Note: the PDK is modified. The flow below ran on IHP SG13G2 with a modified .lib file, in which the cells' delays, pin capacitances and power were randomly rescaled. The results are therefore not those of the original IHP SG13G2. The other PDK files (.lef, .gds, wire RC) are unchanged.

--- src/rtl/ooo_pkg.sv ---
// Shared out-of-order core types: ALU op encoding, datapath widths and the
// issue-queue entry layout.
package ooo_pkg;

  localparam int unsigned PTAG_W = 6;
  localparam int unsigned ROB_W  = 6;
  localparam int unsigned XLEN   = 32;

  typedef enum logic [2:0] {
    ALU_ADD = 3'd0,
    ALU_SUB = 3'd1,
    ALU_AND = 3'd2,
    ALU_OR  = 3'd3,
    ALU_XOR = 3'd4
  } alu_op_e;

  typedef struct packed {
    logic              valid;
    alu_op_e           op;
    logic [PTAG_W-1:0] src1_tag;
    logic              src1_rdy;
    logic [XLEN-1:0]   src1_val;
    logic [PTAG_W-1:0] src2_tag;
    logic              src2_rdy;
    logic [XLEN-1:0]   src2_val;
    logic [PTAG_W-1:0] rd_p;
    logic [ROB_W-1:0]  rob_tag;
  } iq_entry_t;

endpackage

--- src/rtl/iq_age_matrix.sv ---
// Age matrix for the issue queue: r_older[i][j]=1 means entry i was allocated
// before entry j. Grants the single oldest requester (one-hot).
module iq_age_matrix #(
  parameter int unsigned DEPTH = 8
) (
  input  logic             clk,
  input  logic             rst_n,
  input  logic             i_flush,
  input  logic [DEPTH-1:0] i_alloc,
  input  logic [DEPTH-1:0] i_free,
  input  logic [DEPTH-1:0] i_req,
  output logic [DEPTH-1:0] o_grant
);

  logic [DEPTH-1:0][DEPTH-1:0] r_older;
  logic [DEPTH-1:0][DEPTH-1:0] w_older_nxt;

  // A new entry is younger than everything: clear its row, set its column.
  always_comb begin
    w_older_nxt = r_older;
    for (int unsigned i = 0; i < DEPTH; i++) begin
      for (int unsigned j = 0; j < DEPTH; j++) begin
        if (i_free[i] || i_free[j] || i_alloc[i]) begin
          w_older_nxt[i][j] = 1'b0;
        end else if (i_alloc[j] && (i != j)) begin
          w_older_nxt[i][j] = 1'b1;
        end
      end
    end
  end

  always_ff @(posedge clk or negedge rst_n) begin
    if (!rst_n) begin
      r_older <= '0;
    end else if (i_flush) begin
      r_older <= '0;
    end else begin
      r_older <= w_older_nxt;
    end
  end

  always_comb begin
    o_grant = i_req;
    for (int unsigned i = 0; i < DEPTH; i++) begin
      for (int unsigned j = 0; j < DEPTH; j++) begin
        if (i_req[j] && r_older[j][i]) begin
          o_grant[i] = 1'b0;
        end
      end
    end
  end

endmodule

--- src/rtl/alu_issue_queue.sv ---
// ALU reservation station: captures operands at dispatch or from the CDB and
// issues the oldest ready uop. Define IQ_SAME_CYCLE_WAKEUP_EN to let a CDB hit issue in the same cycle.
module alu_issue_queue
  import ooo_pkg::*;
#(
  parameter int unsigned DEPTH  = 8,
  parameter int unsigned PTAG_W = ooo_pkg::PTAG_W,
  parameter int unsigned ROB_W  = ooo_pkg::ROB_W,
  parameter int unsigned XLEN   = ooo_pkg::XLEN
) (
  input  logic                   clk,
  input  logic                   rst_n,
  input  logic                   flush_i,
  input  logic                   disp_valid_i,
  output logic                   disp_ready_o,
  input  logic [2:0]             disp_op_i,
  input  logic [PTAG_W-1:0]      disp_src1_tag_i,
  input  logic [PTAG_W-1:0]      disp_src2_tag_i,
  input  logic                   disp_src1_rdy_i,
  input  logic                   disp_src2_rdy_i,
  input  logic [XLEN-1:0]        disp_src1_val_i,
  input  logic [XLEN-1:0]        disp_src2_val_i,
  input  logic [PTAG_W-1:0]      disp_rd_p_i,
  input  logic [ROB_W-1:0]       disp_rob_tag_i,
  input  logic                   cdb_valid_i,
  input  logic [PTAG_W-1:0]      cdb_tag_i,
  input  logic [XLEN-1:0]        cdb_data_i,
  output logic                   iss_valid_o,
  output logic [2:0]             iss_op_o,
  output logic [XLEN-1:0]        iss_op1_o,
  output logic [XLEN-1:0]        iss_op2_o,
  output logic [PTAG_W-1:0]      iss_rd_p_o,
  output logic [ROB_W-1:0]       iss_rob_tag_o,
  output logic [$clog2(DEPTH):0] occupancy_o
);

  iq_entry_t                r_q [DEPTH];
  logic [$clog2(DEPTH):0]   r_occ;
  iq_entry_t                w_disp_entry;
  logic [DEPTH-1:0]         w_valid, w_free_oh, w_alloc, w_req, w_grant;
  logic [DEPTH-1:0]         w_s1_hit, w_s2_hit;
  logic                     w_disp_fire, w_iss_any;

  always_comb begin
    logic found;
    found     = 1'b0;
    w_free_oh = '0;
    for (int unsigned i = 0; i < DEPTH; i++) begin
      w_valid[i]  = r_q[i].valid;
      w_s1_hit[i] = cdb_valid_i && !r_q[i].src1_rdy && (r_q[i].src1_tag == cdb_tag_i);
      w_s2_hit[i] = cdb_valid_i && !r_q[i].src2_rdy && (r_q[i].src2_tag == cdb_tag_i);
`ifdef IQ_SAME_CYCLE_WAKEUP_EN
      w_req[i] = r_q[i].valid && (r_q[i].src1_rdy || w_s1_hit[i]) &&
                 (r_q[i].src2_rdy || w_s2_hit[i]);
`else
      w_req[i] = r_q[i].valid && r_q[i].src1_rdy && r_q[i].src2_rdy;
`endif
      if (!r_q[i].valid && !found) begin
        w_free_oh[i] = 1'b1;
        found        = 1'b1;
      end
    end
  end

  assign disp_ready_o = ~&w_valid;
  assign w_disp_fire  = disp_valid_i && disp_ready_o && !flush_i;
  assign w_alloc      = w_free_oh & {DEPTH{w_disp_fire}};
  assign w_iss_any    = |w_grant;
  assign iss_valid_o  = w_iss_any && !flush_i;
  assign occupancy_o  = r_occ;

  // Snoop the CDB at dispatch so a broadcast in the dispatch cycle is not lost.
  always_comb begin
    w_disp_entry          = '0;
    w_disp_entry.valid    = 1'b1;
    w_disp_entry.op       = alu_op_e'(disp_op_i);
    w_disp_entry.src1_tag = disp_src1_tag_i;
    w_disp_entry.src2_tag = disp_src2_tag_i;
    w_disp_entry.src1_rdy = disp_src1_rdy_i || (cdb_valid_i && (cdb_tag_i == disp_src1_tag_i));
    w_disp_entry.src2_rdy = disp_src2_rdy_i || (cdb_valid_i && (cdb_tag_i == disp_src2_tag_i));
    w_disp_entry.src1_val = disp_src1_rdy_i ? disp_src1_val_i : cdb_data_i;
    w_disp_entry.src2_val = disp_src2_rdy_i ? disp_src2_val_i : cdb_data_i;
    w_disp_entry.rd_p     = disp_rd_p_i;
    w_disp_entry.rob_tag  = disp_rob_tag_i;
  end

  iq_age_matrix #(
    .DEPTH (DEPTH)
  ) u_age (
    .clk     (clk),
    .rst_n   (rst_n),
    .i_flush (flush_i),
    .i_alloc (w_alloc),
    .i_free  (w_grant),
    .i_req   (w_req),
    .o_grant (w_grant)
  );

  always_comb begin
    iss_op_o      = '0;
    iss_op1_o     = '0;
    iss_op2_o     = '0;
    iss_rd_p_o    = '0;
    iss_rob_tag_o = '0;
    for (int unsigned i = 0; i < DEPTH; i++) begin
      if (w_grant[i]) begin
        iss_op_o      = r_q[i].op;
`ifdef IQ_SAME_CYCLE_WAKEUP_EN
        iss_op1_o     = r_q[i].src1_rdy ? r_q[i].src1_val : cdb_data_i;
        iss_op2_o     = r_q[i].src2_rdy ? r_q[i].src2_val : cdb_data_i;
`else
        iss_op1_o     = r_q[i].src1_val;
        iss_op2_o     = r_q[i].src2_val;
`endif
        iss_rd_p_o    = r_q[i].rd_p;
        iss_rob_tag_o = r_q[i].rob_tag;
      end
    end
  end

  always_ff @(posedge clk or negedge rst_n) begin
    if (!rst_n) begin
      for (int unsigned i = 0; i < DEPTH; i++) begin
        r_q[i] <= '0;
      end
      r_occ <= '0;
    end else if (flush_i) begin
      for (int unsigned i = 0; i < DEPTH; i++) begin
        r_q[i].valid <= 1'b0;
      end
      r_occ <= '0;
    end else begin
      for (int unsigned i = 0; i < DEPTH; i++) begin
        if (w_alloc[i]) begin
          r_q[i] <= w_disp_entry;
        end else if (r_q[i].valid) begin
          if (w_s1_hit[i]) begin
            r_q[i].src1_rdy <= 1'b1;
            r_q[i].src1_val <= cdb_data_i;
          end
          if (w_s2_hit[i]) begin
            r_q[i].src2_rdy <= 1'b1;
            r_q[i].src2_val <= cdb_data_i;
          end
          if (w_grant[i]) begin
            r_q[i].valid <= 1'b0;
          end
        end
      end
      case ({w_disp_fire, w_iss_any})
        2'b10:   r_occ <= r_occ + 1'b1;
        2'b01:   r_occ <= r_occ - 1'b1;
        default: r_occ <= r_occ;
      endcase
    end
  end

endmodule

--- config.mk ---
export PLATFORM = ihp-sg13g2
export DESIGN_NAME = alu_issue_queue
export DESIGN_NICKNAME = d
export VERILOG_FILES = /design/src/rtl/ooo_pkg.sv /design/src/rtl/iq_age_matrix.sv /design/src/rtl/alu_issue_queue.sv
export SDC_FILE = /design/constraint.sdc
export NUM_CORES = 2
export LEC_CHECK = 0
export BUFFER_PORTS_ARGS = -buffer_cell sg13g2_buf_2
export CELL_PAD_IN_SITES_DETAIL_PLACEMENT = 1
export CELL_PAD_IN_SITES_GLOBAL_PLACEMENT = 1
export CORE_ASPECT_RATIO = 0.7
export CORE_MARGIN = 22
export CORE_UTILIZATION = 45
export DETAILED_ROUTE_END_ITERATION = 7
export LIB_FILES = /design/modified/sg13g2_stdcell_typ_1p20V_25C.lib
export PLACE_DENSITY_LB_ADDON = 0.12
export REMOVE_ABC_BUFFERS = 1
export SLEW_MARGIN = 20
export SYNTH_ARGS = -nofsm -noshare
export SYNTH_HDL_FRONTEND = slang
export SYNTH_SLANG_ARGS = --single-unit
--- constraint.sdc ---
create_clock -name clk -period 2.95 [get_ports clk]
set_input_delay 0.1475 -clock clk [delete_from_list [all_inputs] [get_ports clk]]
set_output_delay 0.1475 -clock clk [all_outputs]
set_load 0.03 [all_outputs]
--- ihp-sg13g2_excerpts/config.mk ---
# Excerpt of ihp-sg13g2/config.mk
# A value set with ?= is a default, which the design's own settings replace.
export DONT_USE_CELLS += \
sg13g2_lgcp_1 \
sg13g2_sighold \
sg13g2_slgcp_1 \
sg13g2_dfrbp_2
export IO_PLACER_V ?= Metal2
export IO_PLACER_H ?= Metal3
export CORE_MARGIN ?= 17.5
export PLACE_DENSITY ?= 0.65
export MIN_ROUTING_LAYER    ?= Metal2
export MAX_ROUTING_LAYER    ?= Metal5
--- ihp-sg13g2_excerpts/tech.lef ---
# Excerpt of ihp-sg13g2/lef/sg13g2_tech.lef
LAYER Metal1
  TYPE ROUTING ;
  DIRECTION HORIZONTAL ;
  PITCH 0.42 ;
  WIDTH 0.16 ;
END Metal1
LAYER Metal2
  TYPE ROUTING ;
  DIRECTION VERTICAL ;
  PITCH 0.48 ;
  WIDTH 0.20 ;
END Metal2
LAYER Metal3
  TYPE ROUTING ;
  DIRECTION HORIZONTAL ;
  PITCH 0.42 ;
  WIDTH 0.20 ;
END Metal3
LAYER Metal4
  TYPE ROUTING ;
  DIRECTION VERTICAL ;
  PITCH 0.48 ;
  WIDTH 0.20 ;
END Metal4
LAYER Metal5
  TYPE ROUTING ;
  DIRECTION HORIZONTAL ;
  PITCH 0.42 ;
  WIDTH 0.20 ;
END Metal5
# Excerpt of ihp-sg13g2/lef/sg13g2_stdcell.lef
SITE CoreSite
  CLASS CORE ;
  SIZE 0.48 BY 3.78 ;
END CoreSite
--- ihp-sg13g2_excerpts/setRC.tcl ---
# Excerpt of ihp-sg13g2/setRC.tcl
# kohm/um and pF/um, for estimates until the routed wires are extracted.
set_layer_rc -layer Metal2 -resistance 2.53519E-03 -capacitance 1.69121E-04
set_layer_rc -layer Metal3 -resistance 1.54329E-03 -capacitance 1.82832E-04
set_layer_rc -layer Metal4 -resistance 6.31424E-04 -capacitance 1.66454E-04
set_layer_rc -layer Metal5 -resistance 6.84051E-04 -capacitance 8.57431E-05
set_wire_rc -signal -resistance 2.07259E-03 -capacitance 1.73072E-04
set_wire_rc -clock -resistance 2.48603E-03 -capacitance 1.44812E-04
--- ihp-sg13g2_excerpts/modified/cells.lib ---
/* modified .lib: these are not the original PDK's values */
/* An excerpt, not the whole library; the values are the modified ones that the flow read. Cells:
   for some kinds of gate, the type with the most total area after synthesis. Some cells of the
   worst setup path after synthesis are included. Delay tables are given for some arcs of that path,
   cut to the rows and columns near its slews and loads. Further tables are examples, with their
   first few index points only. Everything else is left out. */
/* /design/modified/sg13g2_stdcell_typ_1p20V_25C.lib (modified) */
library (sg13g2_stdcell_typ_1p20V_25C) {
  delay_model : table_lookup;
  capacitive_load_unit (1,pf);
  leakage_power_unit : "1pW";
  time_unit : "1ns";
  voltage_unit : "1V";
  nom_voltage : 1.2;
  power_lut_template (POWER_7x7ds1) {
    variable_1 : input_transition_time;
    variable_2 : total_output_net_capacitance;
  }
  lu_table_template (TIMING_DELAY_7x7ds1) {
    variable_1 : input_net_transition;
    variable_2 : total_output_net_capacitance;
  }
  power_lut_template (passive_POWER_7x1ds1) {
    variable_1 : input_transition_time;
  }
  cell (sg13g2_a21oi_1) {
    area : 9.072;
    cell_leakage_power : 97.3055;
    pin (Y) {
      direction : "output";
      function : "!((A1*A2)+B1)";
      timing () {
        related_pin : "A2";
        timing_sense : negative_unate;
        timing_type : combinational;
        cell_rise (TIMING_DELAY_7x7ds1) {
          index_1 ("0.0186, 0.0966");
          index_2 ("0.0234, 0.039, 0.0648");
          values ( \
            "0.249844, 0.370909, 0.571121", \
            "0.294314, 0.415567, 0.615711" \
          );
        }
      }
    }
    pin (A1) {
      direction : "input";
      capacitance : 0.0022303;
      rise_capacitance : 0.00220958;
      fall_capacitance : 0.00225102;
    }
    pin (A2) {
      direction : "input";
      capacitance : 0.00225662;
      rise_capacitance : 0.00229091;
      fall_capacitance : 0.00222234;
    }
    pin (B1) {
      direction : "input";
      capacitance : 0.00212993;
      rise_capacitance : 0.00218211;
      fall_capacitance : 0.00207776;
    }
  }
  cell (sg13g2_and3_1) {
    area : 12.7008;
    cell_leakage_power : 145.195;
    pin (X) {
      direction : "output";
      function : "(A*B*C)";
    }
    pin (A) {
      direction : "input";
      capacitance : 0.00245965;
      rise_capacitance : 0.00245274;
      fall_capacitance : 0.00246655;
    }
    pin (B) {
      direction : "input";
      capacitance : 0.00243898;
      rise_capacitance : 0.00247983;
      fall_capacitance : 0.00239812;
    }
    pin (C) {
      direction : "input";
      capacitance : 0.00244681;
      rise_capacitance : 0.00249931;
      fall_capacitance : 0.0023943;
    }
  }
  cell (sg13g2_and4_1) {
    area : 14.5152;
    pin (X) {
      direction : "output";
      function : "(A*B*C*D)";
      timing () {
        related_pin : "B";
        timing_sense : positive_unate;
        timing_type : combinational;
        cell_fall (TIMING_DELAY_7x7ds1) {
          index_1 ("0.0966, 0.174, 0.3294");
          index_2 ("0.001, 0.0234, 0.039");
          values ( \
            "0.157666, 0.244539, 0.296552", \
            "0.194549, 0.283944, 0.336055", \
            "0.247799, 0.343119, 0.395472" \
          );
        }
      }
    }
    pin (A) {
      direction : "input";
      capacitance : 0.00229868;
      rise_capacitance : 0.00228571;
      fall_capacitance : 0.00231165;
    }
    pin (B) {
      direction : "input";
      capacitance : 0.00242092;
      rise_capacitance : 0.00245435;
      fall_capacitance : 0.00238747;
    }
    pin (C) {
      direction : "input";
      capacitance : 0.00241645;
      rise_capacitance : 0.00245892;
      fall_capacitance : 0.00237399;
    }
    pin (D) {
      direction : "input";
      capacitance : 0.00242418;
      rise_capacitance : 0.0024758;
      fall_capacitance : 0.00237254;
    }
  }
  cell (sg13g2_buf_2) {
    area : 9.072;
    pin (X) {
      direction : "output";
      function : "A";
      timing () {
        related_pin : "A";
        timing_sense : positive_unate;
        timing_type : combinational;
        cell_rise (TIMING_DELAY_7x7ds1) {
          index_1 ("0.0186, 0.0966, 0.174");
          index_2 ("0.001, 0.0468");
          values ( \
            "0.0941947, 0.212019", \
            "0.157094, 0.276735", \
            "0.197791, 0.319921" \
          );
        }
      }
    }
    pin (A) {
      direction : "input";
      capacitance : 0.00254068;
      rise_capacitance : 0.00258311;
      fall_capacitance : 0.00249825;
    }
  }
  cell (sg13g2_buf_8) {
    area : 23.5872;
    cell_leakage_power : 630.348;
    pin (X) {
      direction : "output";
      function : "A";
    }
    pin (A) {
      direction : "input";
      capacitance : 0.00830881;
      rise_capacitance : 0.00844758;
      fall_capacitance : 0.00817004;
    }
  }
  cell (sg13g2_dfrbpq_1) {
    area : 48.9888;
    cell_leakage_power : 781.089;
    pin (Q) {
      direction : "output";
      function : "IQ";
      timing () {
        related_pin : "CLK";
        timing_sense : non_unate;
        timing_type : rising_edge;
        cell_rise (TIMING_DELAY_7x7ds1) {
          index_1 ("0.0186, 0.0966");
          index_2 ("0.001, 0.0234, 0.039");
          values ( \
            "0.198516, 0.281376, 0.336387", \
            "0.246231, 0.329822, 0.38498" \
          );
        }
      }
    }
    pin (CLK) {
      direction : "input";
      capacitance : 0.00238192;
      rise_capacitance : 0.00255364;
      fall_capacitance : 0.00218159;
      internal_power () {
        rise_power (passive_POWER_7x1ds1) {
          index_1 ("0.0186, 0.0966, 0.174");
          values ( \
            "0.0160179, 0.0154577, 0.015496" \
          );
        }
      }
    }
    pin (D) {
      direction : "input";
      capacitance : 0.00122087;
      rise_capacitance : 0.0012122;
      fall_capacitance : 0.00122956;
    }
    pin (RESET_B) {
      direction : "input";
      capacitance : 0.00437453;
      rise_capacitance : 0.00438307;
      fall_capacitance : 0.00436741;
    }
    ff (IQ,IQN) {
      clear : "RESET_B'";
      clocked_on : "CLK";
      next_state : "D";
    }
  }
  cell (sg13g2_inv_1) {
    area : 5.4432;
    cell_leakage_power : 92.6147;
    pin (Y) {
      direction : "output";
      function : "!(A)";
      timing () {
        related_pin : "A";
        timing_sense : negative_unate;
        timing_type : combinational;
        cell_rise (TIMING_DELAY_7x7ds1) {
          index_1 ("0.0186, 0.0966");
          index_2 ("0.001, 0.0234, 0.039");
          values ( \
            "0.0308471, 0.127345, 0.192206", \
            "0.0597501, 0.191068, 0.258513" \
          );
        }
      }
    }
    pin (A) {
      direction : "input";
      capacitance : 0.00298215;
      rise_capacitance : 0.00303597;
      fall_capacitance : 0.00292834;
    }
  }
  cell (sg13g2_mux2_1) {
    area : 18.144;
    cell_leakage_power : 256.193;
    pin (X) {
      direction : "output";
      function : "(!S*A0)+(S*A1)";
      timing () {
        related_pin : "A0";
        timing_sense : positive_unate;
        timing_type : combinational;
        cell_rise (TIMING_DELAY_7x7ds1) {
          index_1 ("0.0186, 0.0966");
          index_2 ("0.001, 0.0234, 0.039");
          values ( \
            "0.142305, 0.26951, 0.349466", \
            "0.206274, 0.334077, 0.414208" \
          );
        }
      }
      internal_power () {
        related_pin : "S";
        rise_power (POWER_7x7ds1) {
          index_1 ("0.0186, 0.0966, 0.174");
          index_2 ("0.001, 0.0234");
          values ( \
            "0.0116183, 0.0121054", \
            "0.0115014, 0.0119638", \
            "0.0114614, 0.0118333" \
          );
        }
      }
    }
    pin (A0) {
      direction : "input";
      capacitance : 0.0025303;
      rise_capacitance : 0.00256894;
      fall_capacitance : 0.00249165;
    }
    pin (A1) {
      direction : "input";
      capacitance : 0.002625;
      rise_capacitance : 0.00266348;
      fall_capacitance : 0.00258651;
    }
    pin (S) {
      direction : "input";
      capacitance : 0.00459578;
      rise_capacitance : 0.0046379;
      fall_capacitance : 0.00455367;
    }
  }
  cell (sg13g2_nand2_1) {
    area : 7.2576;
    cell_leakage_power : 104.807;
    pin (Y) {
      direction : "output";
      function : "!(A*B)";
    }
    pin (A) {
      direction : "input";
      capacitance : 0.00303023;
      rise_capacitance : 0.00307402;
      fall_capacitance : 0.00298643;
    }
    pin (B) {
      direction : "input";
      capacitance : 0.00312703;
      rise_capacitance : 0.00325083;
      fall_capacitance : 0.00300321;
    }
  }
  cell (sg13g2_nand4_1) {
    area : 10.8864;
    pin (Y) {
      direction : "output";
      function : "!(A*B*C*D)";
      timing () {
        related_pin : "A";
        timing_sense : negative_unate;
        timing_type : combinational;
        cell_fall (TIMING_DELAY_7x7ds1) {
          index_1 ("0.0186, 0.0966");
          index_2 ("0.001, 0.0234");
          values ( \
            "0.0834276, 0.344867", \
            "0.121594, 0.393471" \
          );
        }
      }
    }
    pin (A) {
      direction : "input";
      capacitance : 0.00301458;
      rise_capacitance : 0.00304759;
      fall_capacitance : 0.00298156;
    }
    pin (B) {
      direction : "input";
      capacitance : 0.00316086;
      rise_capacitance : 0.00326233;
      fall_capacitance : 0.00305937;
    }
    pin (C) {
      direction : "input";
      capacitance : 0.00318052;
      rise_capacitance : 0.00329534;
      fall_capacitance : 0.00306571;
    }
    pin (D) {
      direction : "input";
      capacitance : 0.00314931;
      rise_capacitance : 0.00327733;
      fall_capacitance : 0.00302129;
    }
  }
  cell (sg13g2_nor2_1) {
    area : 7.2576;
    cell_leakage_power : 102.825;
    pin (Y) {
      direction : "output";
      function : "!(A+B)";
      timing () {
        related_pin : "A";
        timing_sense : negative_unate;
        timing_type : combinational;
        cell_rise (TIMING_DELAY_7x7ds1) {
          index_1 ("0.0186, 0.0966, 0.174");
          index_2 ("0.001, 0.0234, 0.039");
          values ( \
            "0.070892, 0.29223, 0.443956", \
            "0.110882, 0.344828, 0.497064", \
            "0.132611, 0.390721, 0.5449" \
          );
        }
      }
    }
    pin (A) {
      direction : "input";
      capacitance : 0.0022197;
      rise_capacitance : 0.00219889;
      fall_capacitance : 0.0022405;
    }
    pin (B) {
      direction : "input";
      capacitance : 0.00213091;
      rise_capacitance : 0.00218472;
      fall_capacitance : 0.0020771;
    }
  }
  cell (sg13g2_o21ai_1) {
    area : 9.072;
    cell_leakage_power : 162.099;
    pin (Y) {
      direction : "output";
      function : "!((A1+A2)*B1)";
      timing () {
        related_pin : "A1";
        timing_sense : negative_unate;
        timing_type : combinational;
        cell_rise (TIMING_DELAY_7x7ds1) {
          index_1 ("0.0186, 0.0966");
          index_2 ("0.001, 0.0234");
          values ( \
            "0.129004, 0.4316", \
            "0.184022, 0.494142" \
          );
        }
      }
      internal_power () {
        related_pin : "B1";
        rise_power (POWER_7x7ds1) {
          index_1 ("0.0186, 0.0966, 0.174");
          index_2 ("0.001, 0.0234");
          values ( \
            "0.00307253, 0.00400427", \
            "0.00279428, 0.00357606", \
            "0.00306329, 0.00331361" \
          );
        }
      }
    }
    pin (A1) {
      direction : "input";
      capacitance : 0.00273096;
      rise_capacitance : 0.00280599;
      fall_capacitance : 0.00265593;
    }
    pin (A2) {
      direction : "input";
      capacitance : 0.00270589;
      rise_capacitance : 0.00285731;
      fall_capacitance : 0.00255446;
    }
    pin (B1) {
      direction : "input";
      capacitance : 0.0025998;
      rise_capacitance : 0.00267269;
      fall_capacitance : 0.00252691;
    }
  }
  cell (sg13g2_or2_1) {
    area : 9.072;
    cell_leakage_power : 90.767;
    pin (X) {
      direction : "output";
      function : "(A+B)";
      timing () {
        related_pin : "A";
        timing_sense : positive_unate;
        timing_type : combinational;
        cell_rise (TIMING_DELAY_7x7ds1) {
          index_1 ("0.0186, 0.0966, 0.174");
          index_2 ("0.001, 0.0234");
          values ( \
            "0.0704584, 0.152926", \
            "0.116913, 0.200035", \
            "0.146871, 0.23108" \
          );
        }
      }
    }
    pin (A) {
      direction : "input";
      capacitance : 0.00241938;
      rise_capacitance : 0.00241011;
      fall_capacitance : 0.00242863;
    }
    pin (B) {
      direction : "input";
      capacitance : 0.00225118;
      rise_capacitance : 0.00230198;
      fall_capacitance : 0.00220036;
    }
  }
  cell (sg13g2_xor2_1) {
    area : 14.5152;
    cell_leakage_power : 140.461;
    pin (X) {
      direction : "output";
      function : "(A^B)";
      timing () {
        related_pin : "A";
        timing_sense : non_unate;
        timing_type : combinational;
        cell_rise (TIMING_DELAY_7x7ds1) {
          index_1 ("0.0186, 0.0966");
          index_2 ("0.001, 0.0234, 0.039");
          values ( \
            "0.0745823, 0.242147, 0.356912", \
            "0.110921, 0.284184, 0.399322" \
          );
        }
      }
    }
    pin (A) {
      direction : "input";
      capacitance : 0.00608999;
      rise_capacitance : 0.00616247;
      fall_capacitance : 0.00601749;
    }
    pin (B) {
      direction : "input";
      capacitance : 0.00544375;
      rise_capacitance : 0.00552978;
      fall_capacitance : 0.00535772;
    }
  }
}
Results with the modified .lib:
After elaboration in Yosys (flattened, before gate mapping)
Index checks and enable logic that the tools add are counted.

Input port bits: 136. Word-level logic and storage cells: 808. Output and inout port bits: 85. Bits in registers: 820.

Add/subtract/negate cells: 2. Bitwise operators: 2. Muxes and demuxes: 275. Eq/ne operators: 20. Reduce and logical (&&, ||, !) cells: 364.

Operator list (number): $mux W33 (48); $mux W32 (18); $mux W1 (182); $reduce_bool A3 Y1 (57); $logic_and A1 B1 Y1 (124); $eq A6 B6 Y1 (18); $mux W6 (16); $logic_or A1 B1 Y1 (94); $mux W64 (1); $reduce_bool A2 Y1 (32); $reduce_and A3 Y1 (16); $logic_not A1 Y1 (31); $mux W3 (8); $reduce_and A2 Y1 (8); $and A8 B8 Y8 (1); $pmux W4 S2 (1); $reduce_and A8 Y1 (1); $reduce_or A8 Y1 (1); $add A4 B1 Y4 const B (1); $mux W4 (1); $sub A4 B1 Y4 const B (1); $eq A2 B1 Y1 const B (1); $eq A2 B2 Y1 const B (1); $not A1 Y1 (1).

Depth between registers and ports, before layout
Depth after elaboration: 25. Mapped depth: 13.

Hierarchy
From an unflattened synthesis, not the netlist that was laid out.

Cell total of the unflattened synthesis: 3804. Area, all modules: 83281.1 sq um.

By module, submodules not included: alu_issue_queue (times used 1, seq. area each 37035.5 sq um, area an instance 79014.6 sq um, cells an instance 3580); iq_age_matrix (times used 1, seq. area each 2743.4 sq um, area an instance 4266.6 sq um, cells an instance 224).

Worst setup path before layout
OpenSTA, ideal clock, no wires.

Path kind: register -> output. Start: register r_q[93] in the netlist's numbering. End: output iss_op1_o[28]. Arrival time: 2215 ps. Path slack: 588 ps. Stages on the path, launching flop included: 14. Cell sequence: dfrbpq_1 -> buf_8 -> buf_16 -> nand4_1 -> and4_1 -> buf_4 -> a22oi_1 -> buf_2 -> buf_8 -> buf_8 -> buf_4 -> a221oi_1 -> a21o_1 -> a21oi_1.

Cells in the longest elaborated chain, start to end: 12. Elaborated cells on any way between the ends: 33.

Ends and longest elaborated chain: from (decl) (RTL line alu_issue_queue.sv:37) `iq_entry_t r_q [DEPTH];`; from (signal, indexed assignment) (RTL line alu_issue_queue.sv:135) `r_q[i] <= w_disp_entry;`; $logic_and A1 B1 Y1 (*) (2 in series) (RTL line alu_issue_queue.sv:56) `w_req[i] = r_q[i].valid && r_q[i].src1_rdy && r_q[i].src2_rdy;`; $logic_and A1 B1 Y1 (RTL line iq_age_matrix.sv:46) `if (i_req[j] && r_older[j][i]) begin`; $mux W1 (RTL line iq_age_matrix.sv:46); $mux W32 (7 in series) (RTL line alu_issue_queue.sv:106) `if (w_grant[i]) begin`; $mux W32 (*) (RTL line alu_issue_queue.sv:106); to (decl) (RTL line alu_issue_queue.sv:30) `output logic [XLEN-1:0] iss_op1_o,`.

Mark *: on every way between the ends. The rest lies on a longest branch, timed or not.

Worst setup path in the final report
Start: register r_q[177] in the netlist's numbering. End: output iss_op2_o[18].

Cells in the longest elaborated chain, start to end: 13. Elaborated cells on any way between the ends: 40.

Ends and longest elaborated chain: $logic_and A1 B1 Y1 (*) (2 in series) (RTL line alu_issue_queue.sv:56); $logic_and A1 B1 Y1 (RTL line iq_age_matrix.sv:46); $mux W1 (2 in series) (RTL line iq_age_matrix.sv:46); $mux W32 (7 in series) (RTL line alu_issue_queue.sv:106); $mux W32 (*) (RTL line alu_issue_queue.sv:106); to (decl) (RTL line alu_issue_queue.sv:31) `output logic [XLEN-1:0] iss_op2_o,`.

Marks and branches as above.

The excerpt's cells in the synthesized netlist
Instances and area: dfrbpq_1 (number 812, area of all instances 39778.9 sq um); mux2_1 (number 734, area of all instances 13317.7 sq um); o21ai_1 (number 447, area of all instances 4055.2 sq um); a21oi_1 (number 410, area of all instances 3719.5 sq um); and3_1 (number 247, area of all instances 3137.1 sq um); buf_8 (number 123, area of all instances 2901.2 sq um); nand2_1 (number 273, area of all instances 1981.3 sq um); buf_2 (number 161, area of all instances 1460.6 sq um); nor2_1 (number 195, area of all instances 1415.2 sq um); xor2_1 (number 82, area of all instances 1190.2 sq um); nand4_1 (number 73, area of all instances 794.7 sq um); and4_1 (number 16, area of all instances 232.2 sq um); inv_1 (number 22, area of all instances 119.8 sq um); or2_1 (number 6, area of all instances 54.4 sq um); types not in the excerpt (23) (number 876, area of all instances 9878.9 sq um); total (number 4477, area of all instances 84037.1 sq um).

Worst setup path after synthesis, arc by arc
OpenSTA, ideal clock, no wires.

Path kind: register -> output. Launch clock arrival: 0.0000 ns.

Arc by arc: dfrbpq_1 (timing arc CLK to Q, edges rise to rise, slew at the input 0.0000 ns, load capacitance 0.0084 pF, arc delay 0.2146 ns); buf_8 (timing arc A to X, edges rise to rise, slew at the input 0.0581 ns, load capacitance 0.0223 pF, arc delay 0.1402 ns); buf_16 (timing arc A to X, edges rise to rise, slew at the input 0.0444 ns, load capacitance 0.0296 pF, arc delay 0.1245 ns); nand4_1 (timing arc A to Y, edges rise to fall, slew at the input 0.0379 ns, load capacitance 0.0024 pF, arc delay 0.1092 ns); and4_1 (timing arc B to X, edges fall to fall, slew at the input 0.0996 ns, load capacitance 0.0034 pF, arc delay 0.1686 ns); buf_4 (timing arc A to X, edges fall to fall, slew at the input 0.0397 ns, load capacitance 0.0159 pF, arc delay 0.1394 ns); a22oi_1 (timing arc A1 to Y, edges fall to rise, slew at the input 0.0470 ns, load capacitance 0.0026 pF, arc delay 0.0987 ns); buf_2 (timing arc A to X, edges rise to rise, slew at the input 0.0870 ns, load capacitance 0.0117 pF, arc delay 0.1773 ns); buf_8 (timing arc A to X, edges rise to rise, slew at the input 0.0644 ns, load capacitance 0.0240 pF, arc delay 0.1464 ns); buf_8 (timing arc A to X, edges rise to rise, slew at the input 0.0462 ns, load capacitance 0.0243 pF, arc delay 0.1317 ns); buf_4 (timing arc A to X, edges rise to rise, slew at the input 0.0451 ns, load capacitance 0.0227 pF, arc delay 0.1728 ns); a221oi_1 (timing arc B2 to Y, edges rise to fall, slew at the input 0.0684 ns, load capacitance 0.0020 pF, arc delay 0.0988 ns); a21o_1 (timing arc A2 to X, edges fall to fall, slew at the input 0.0987 ns, load capacitance 0.0022 pF, arc delay 0.1822 ns); a21oi_1 (timing arc A2 to Y, edges fall to rise, slew at the input 0.0348 ns, load capacitance 0.0300 pF, arc delay 0.3103 ns).

Arrival time: 2.2146 ns. Data required time: 2.8025 ns. Path slack: 0.5879 ns.

Results with the modified .lib:
==> summary.txt <==
Route
  – Antenna-violating nets left: 0
  – Detailed-route DRC error count: 0
  – Vias per cell: 6.89
  – Starting DRC count in detailed routing: 1,858
  – Pre-antenna DRT Iters: 5
  – Post-Route WL: 234,000 µm
  – DR WL/cell: 43.0 µm
  – Vias: 37,500

Power and ir drop
  – Worst IR Drop VDD: 10.4 mV
  – Power share of the sequential group: 59.3%
  – Net Sw Frac: 12.7%
  – PwrDens: 387 nW/µm²
  – Leakage: 6930 nW
  – Clock power frac: 31.6%
  – P_sw: 5.21 mW
  – Pint: 35.7 mW
  – Final Total Pwr: 40.9 mW
  – Combinational share of power: 9.1%

Synth
  – Synth Warn #: 1
  – Netlist cell types: 37
  – Sequential area share after synthesis: 47.3%
  – Post-synthesis cell area: 84,000 µm²
  – Mapped Cells: 4,477
  – Synth Flop Type: dfrbpq_1
  – #FFs+latches synth: 812
  – Syn Area/Cell: 18.8 µm²

Placement
  – GPL Wtd Cong: 0.514
  – Port buffer count: 220
  – HPWL after detailed placement: 177,000 µm

Status
  – Status: complete, but fails checks
  – Failing checks: max-fanout violations, negative setup slack

Floorplan
  – Core footprint: 185,000 µm²
  – Die area: 227,000 µm²
  – # rows: 95
  – Initial core utilization: 45.4%
  – Die height: 406 µm
  – Die Wd: 561 µm
  – I/O pins: 221
  – Tap Cells: 0

Finish
  – Share of cells above drive strength 1: 20.3%
  – Nets@finish: 5,565
  – Synth-to-layout area growth: 25.7%
  – Most common cell after layout, fill and taps aside: dfrbpq_1
  – Commonest non-fill, non-tap cells in the layout: dfrbpq_1, mux2_1, buf_1, o21ai_1, buf_8
  – Diodes inserted: 0

Timing
  – Setup Skew: 0.0183 ns
  – RSZ-0062 raised after global routing: true
  – Ratio of final minimum period to clock period: 120%
  – Fin. max-slew vios: 0
  – Setup slack after layout: -0.590 ns
  – Number of setup violations in the final report: 205
  – Minimum clock period: 3.54 ns
  – Minimum hold slack: 0.134 ns
  – Max Clock Freq: 0.283 GHz
  – Measured slew at the worst slew-check pin: 0.769 ns
  – Max-fanout violation count: 1
  – Slew margin rel.: 69.3%
  – Hold Vio Cnt, Final: 0

GRT
  – Grt ovf: 0
  – GR Layer Usage Metal3: 23.8%
  – Metal2 Use GR: 27.7%
  – Initial antenna violation count: 0
  – Global-route wire length before repair: 335,000 µm
  – Most used routing layer in global routing: Metal2
  – Total global routing track utilization: 12.9%
  – Largest net degree at the start of global routing: 17
  – Metal4 Resource Use GR: 0.231%
  – Vias in the first global route: 40,500

Worst setup path
  – CP endpoint kind: output pin
  – WP data required: 2.80 ns
  – Worst EP arrival: 3.39 ns
  – Crit Path Class: register to output pin
  – CP Launch Type: register
  – R2R Setup Slk: -0.29 ns
  – Max FO, Critical Path: 6

Clocking
  – Number of levels in the clock H-tree: 4
  – Worst-path clk slew: 0.05 ns
  – Later-pin clock latency in the skew report: 0.69 ns
  – Clock tree buffer depth: 3
  – Root Driver: buf_16
  – Cts bufs inserted: 119
  – CTS sink cnt: 812
  – TritonCTS clock tree: done

Flow run
  – Max-Cap Viols: 0

Hold path
  – Worst hold path type: input port to register
area by class of cell:
type	count	area (µm²)
Inverter	22	120
Multi-Input combinational cell	3031	37000
Timing Repair Buffer	1443	22900
Sequential cell	812	39800
Clock inverter	1	10.9
Fill cell	10900	79600
Clock buffer	129	5850
cells by family (layout without fill, tap and decap cells):
logic type / after synthesis / count (layout) / synth area share [%]
and+or+nand+nor: 1075 / 1075 / 12.1
AOI/OAI and AO/OA: 1113 / 1113 / 13.4
DFF: 812 / 812 / 47.3
buffers and inverters: 634 / 1595 / 9.37
muxes: 734 / 734 / 15.8
xor gates and xnor gates: 109 / 109 / 1.88
power groups by stage:
stage | Combinational (mW) | Clock [mW] | Sequential, mW
2_1_floorplan | 1.85 | 0 | 24.4
3_3_place_gp | 3.04 | 0 | 24.5
3_5_place_dp | 3.10 | 0 | 24.5
4_1_cts | 3.67 | 12.9 | 24.2
5_1_grt | 3.97 | 13.3 | 24.3
6_report | 3.71 | 12.9 | 24.2
synthesized netlist by cell type (13+ instances only):
| cell type | count | area (µm²) |
|---|---|---|
| dfrbpq_1 | 812 | 39800 |
| mux2_1 | 734 | 13300 |
| o21ai_1 | 447 | 4060 |
| a21oi_1 | 410 | 3720 |
| nand2_1 | 273 | 1980 |
| and3_1 | 247 | 3140 |
| buf_1 | 227 | 1650 |
| nor2_1 | 195 | 1420 |
| buf_2 | 161 | 1460 |
| a221oi_1 | 158 | 2290 |
| buf_8 | 123 | 2900 |
| buf_4 | 92 | 1340 |
| nand2b_1 | 85 | 771 |
| a21o_1 | 84 | 1070 |
| xor2_1 | 82 | 1190 |
| nor2b_1 | 77 | 699 |
| nand4_1 | 73 | 795 |
| nor3_1 | 33 | 299 |
| nor4_1 | 33 | 359 |
| xnor2_1 | 27 | 392 |
| inv_1 | 22 | 120 |
| and4_1 | 16 | 232 |
| a22oi_1 | 13 | 141 |
layer usage:
metal	vias up	part of all wire (%)	wire length, µm
Metal5	-	0.12	269
Metal3	680	50	118000
Metal1	18500	-	-
Metal2	18300	47	111000
Metal4	10	2.2	5060
through the flow:
step                setup TNS, ns  std cells  setup WS [ns]  instance area, µm²  utilization, %
finish                     -47.17       5438         -0.590              106000            57.0
detailed placement         -38.77       5131         -0.721               91300            49.3
global placement            -8.36       5122         -0.195               91200            49.2
CTS                        -39.92       5378         -0.604              103000            55.4
floorplan                -1654.30       3865          -4.93               76300               -
global route               -91.29       5438         -0.860              106000            57.0
worst paths after layout:
check                                                   start                             to  depth (start not counted)
worst max-delay path                     r_q[177]$_DFFE_PN0P_                  iss_op2_o[18]                         12
worst min-delay path                           cdb_data_i[12]           r_q[306]$_DFFE_PN0P_                          4
worst max register to register             r_q[657]$_DFF_PN0_     occupancy_o[1]$_DFFE_PN0P_                         12
worst min register to register  u_age.r_older[62]$_DFFE_PN0P_  u_age.r_older[62]$_DFFE_PN0P_                          2
max in group asynchronous                               rst_n           r_q[425]$_DFFE_PN0P_                          5
min in group asynchronous                               rst_n            r_q[25]$_DFFE_PN0P_                          2
registers in the layout, summed over array words and instances, names as in the netlist:
register / flops
u_age.r_older: 56
occupancy_o: 4
r_q: 752
worst max-delay path: stages, from the launching register on:
cell and delay (ns):
dfrbpq_2 0.30, buf_8 0.18, nand4_1 0.31, and4_1 0.28, nand2_2 0.12, buf_8 0.17, buf_8 0.18, buf_8 0.18
buf_2 0.17, o21ai_1 0.17, a21o_1 0.19, a21oi_2 0.21, buf_8 0.25
repair_timing:
action                                 CTS  global route
hold buffers                            43             0
gates resized for setup                453           233
setup endpoints to repair              194           482
endpoints found under the hold margin  213             0
setup buffers                           77            74
pin swaps                              178            90
(Power assumes the default switching activity.)
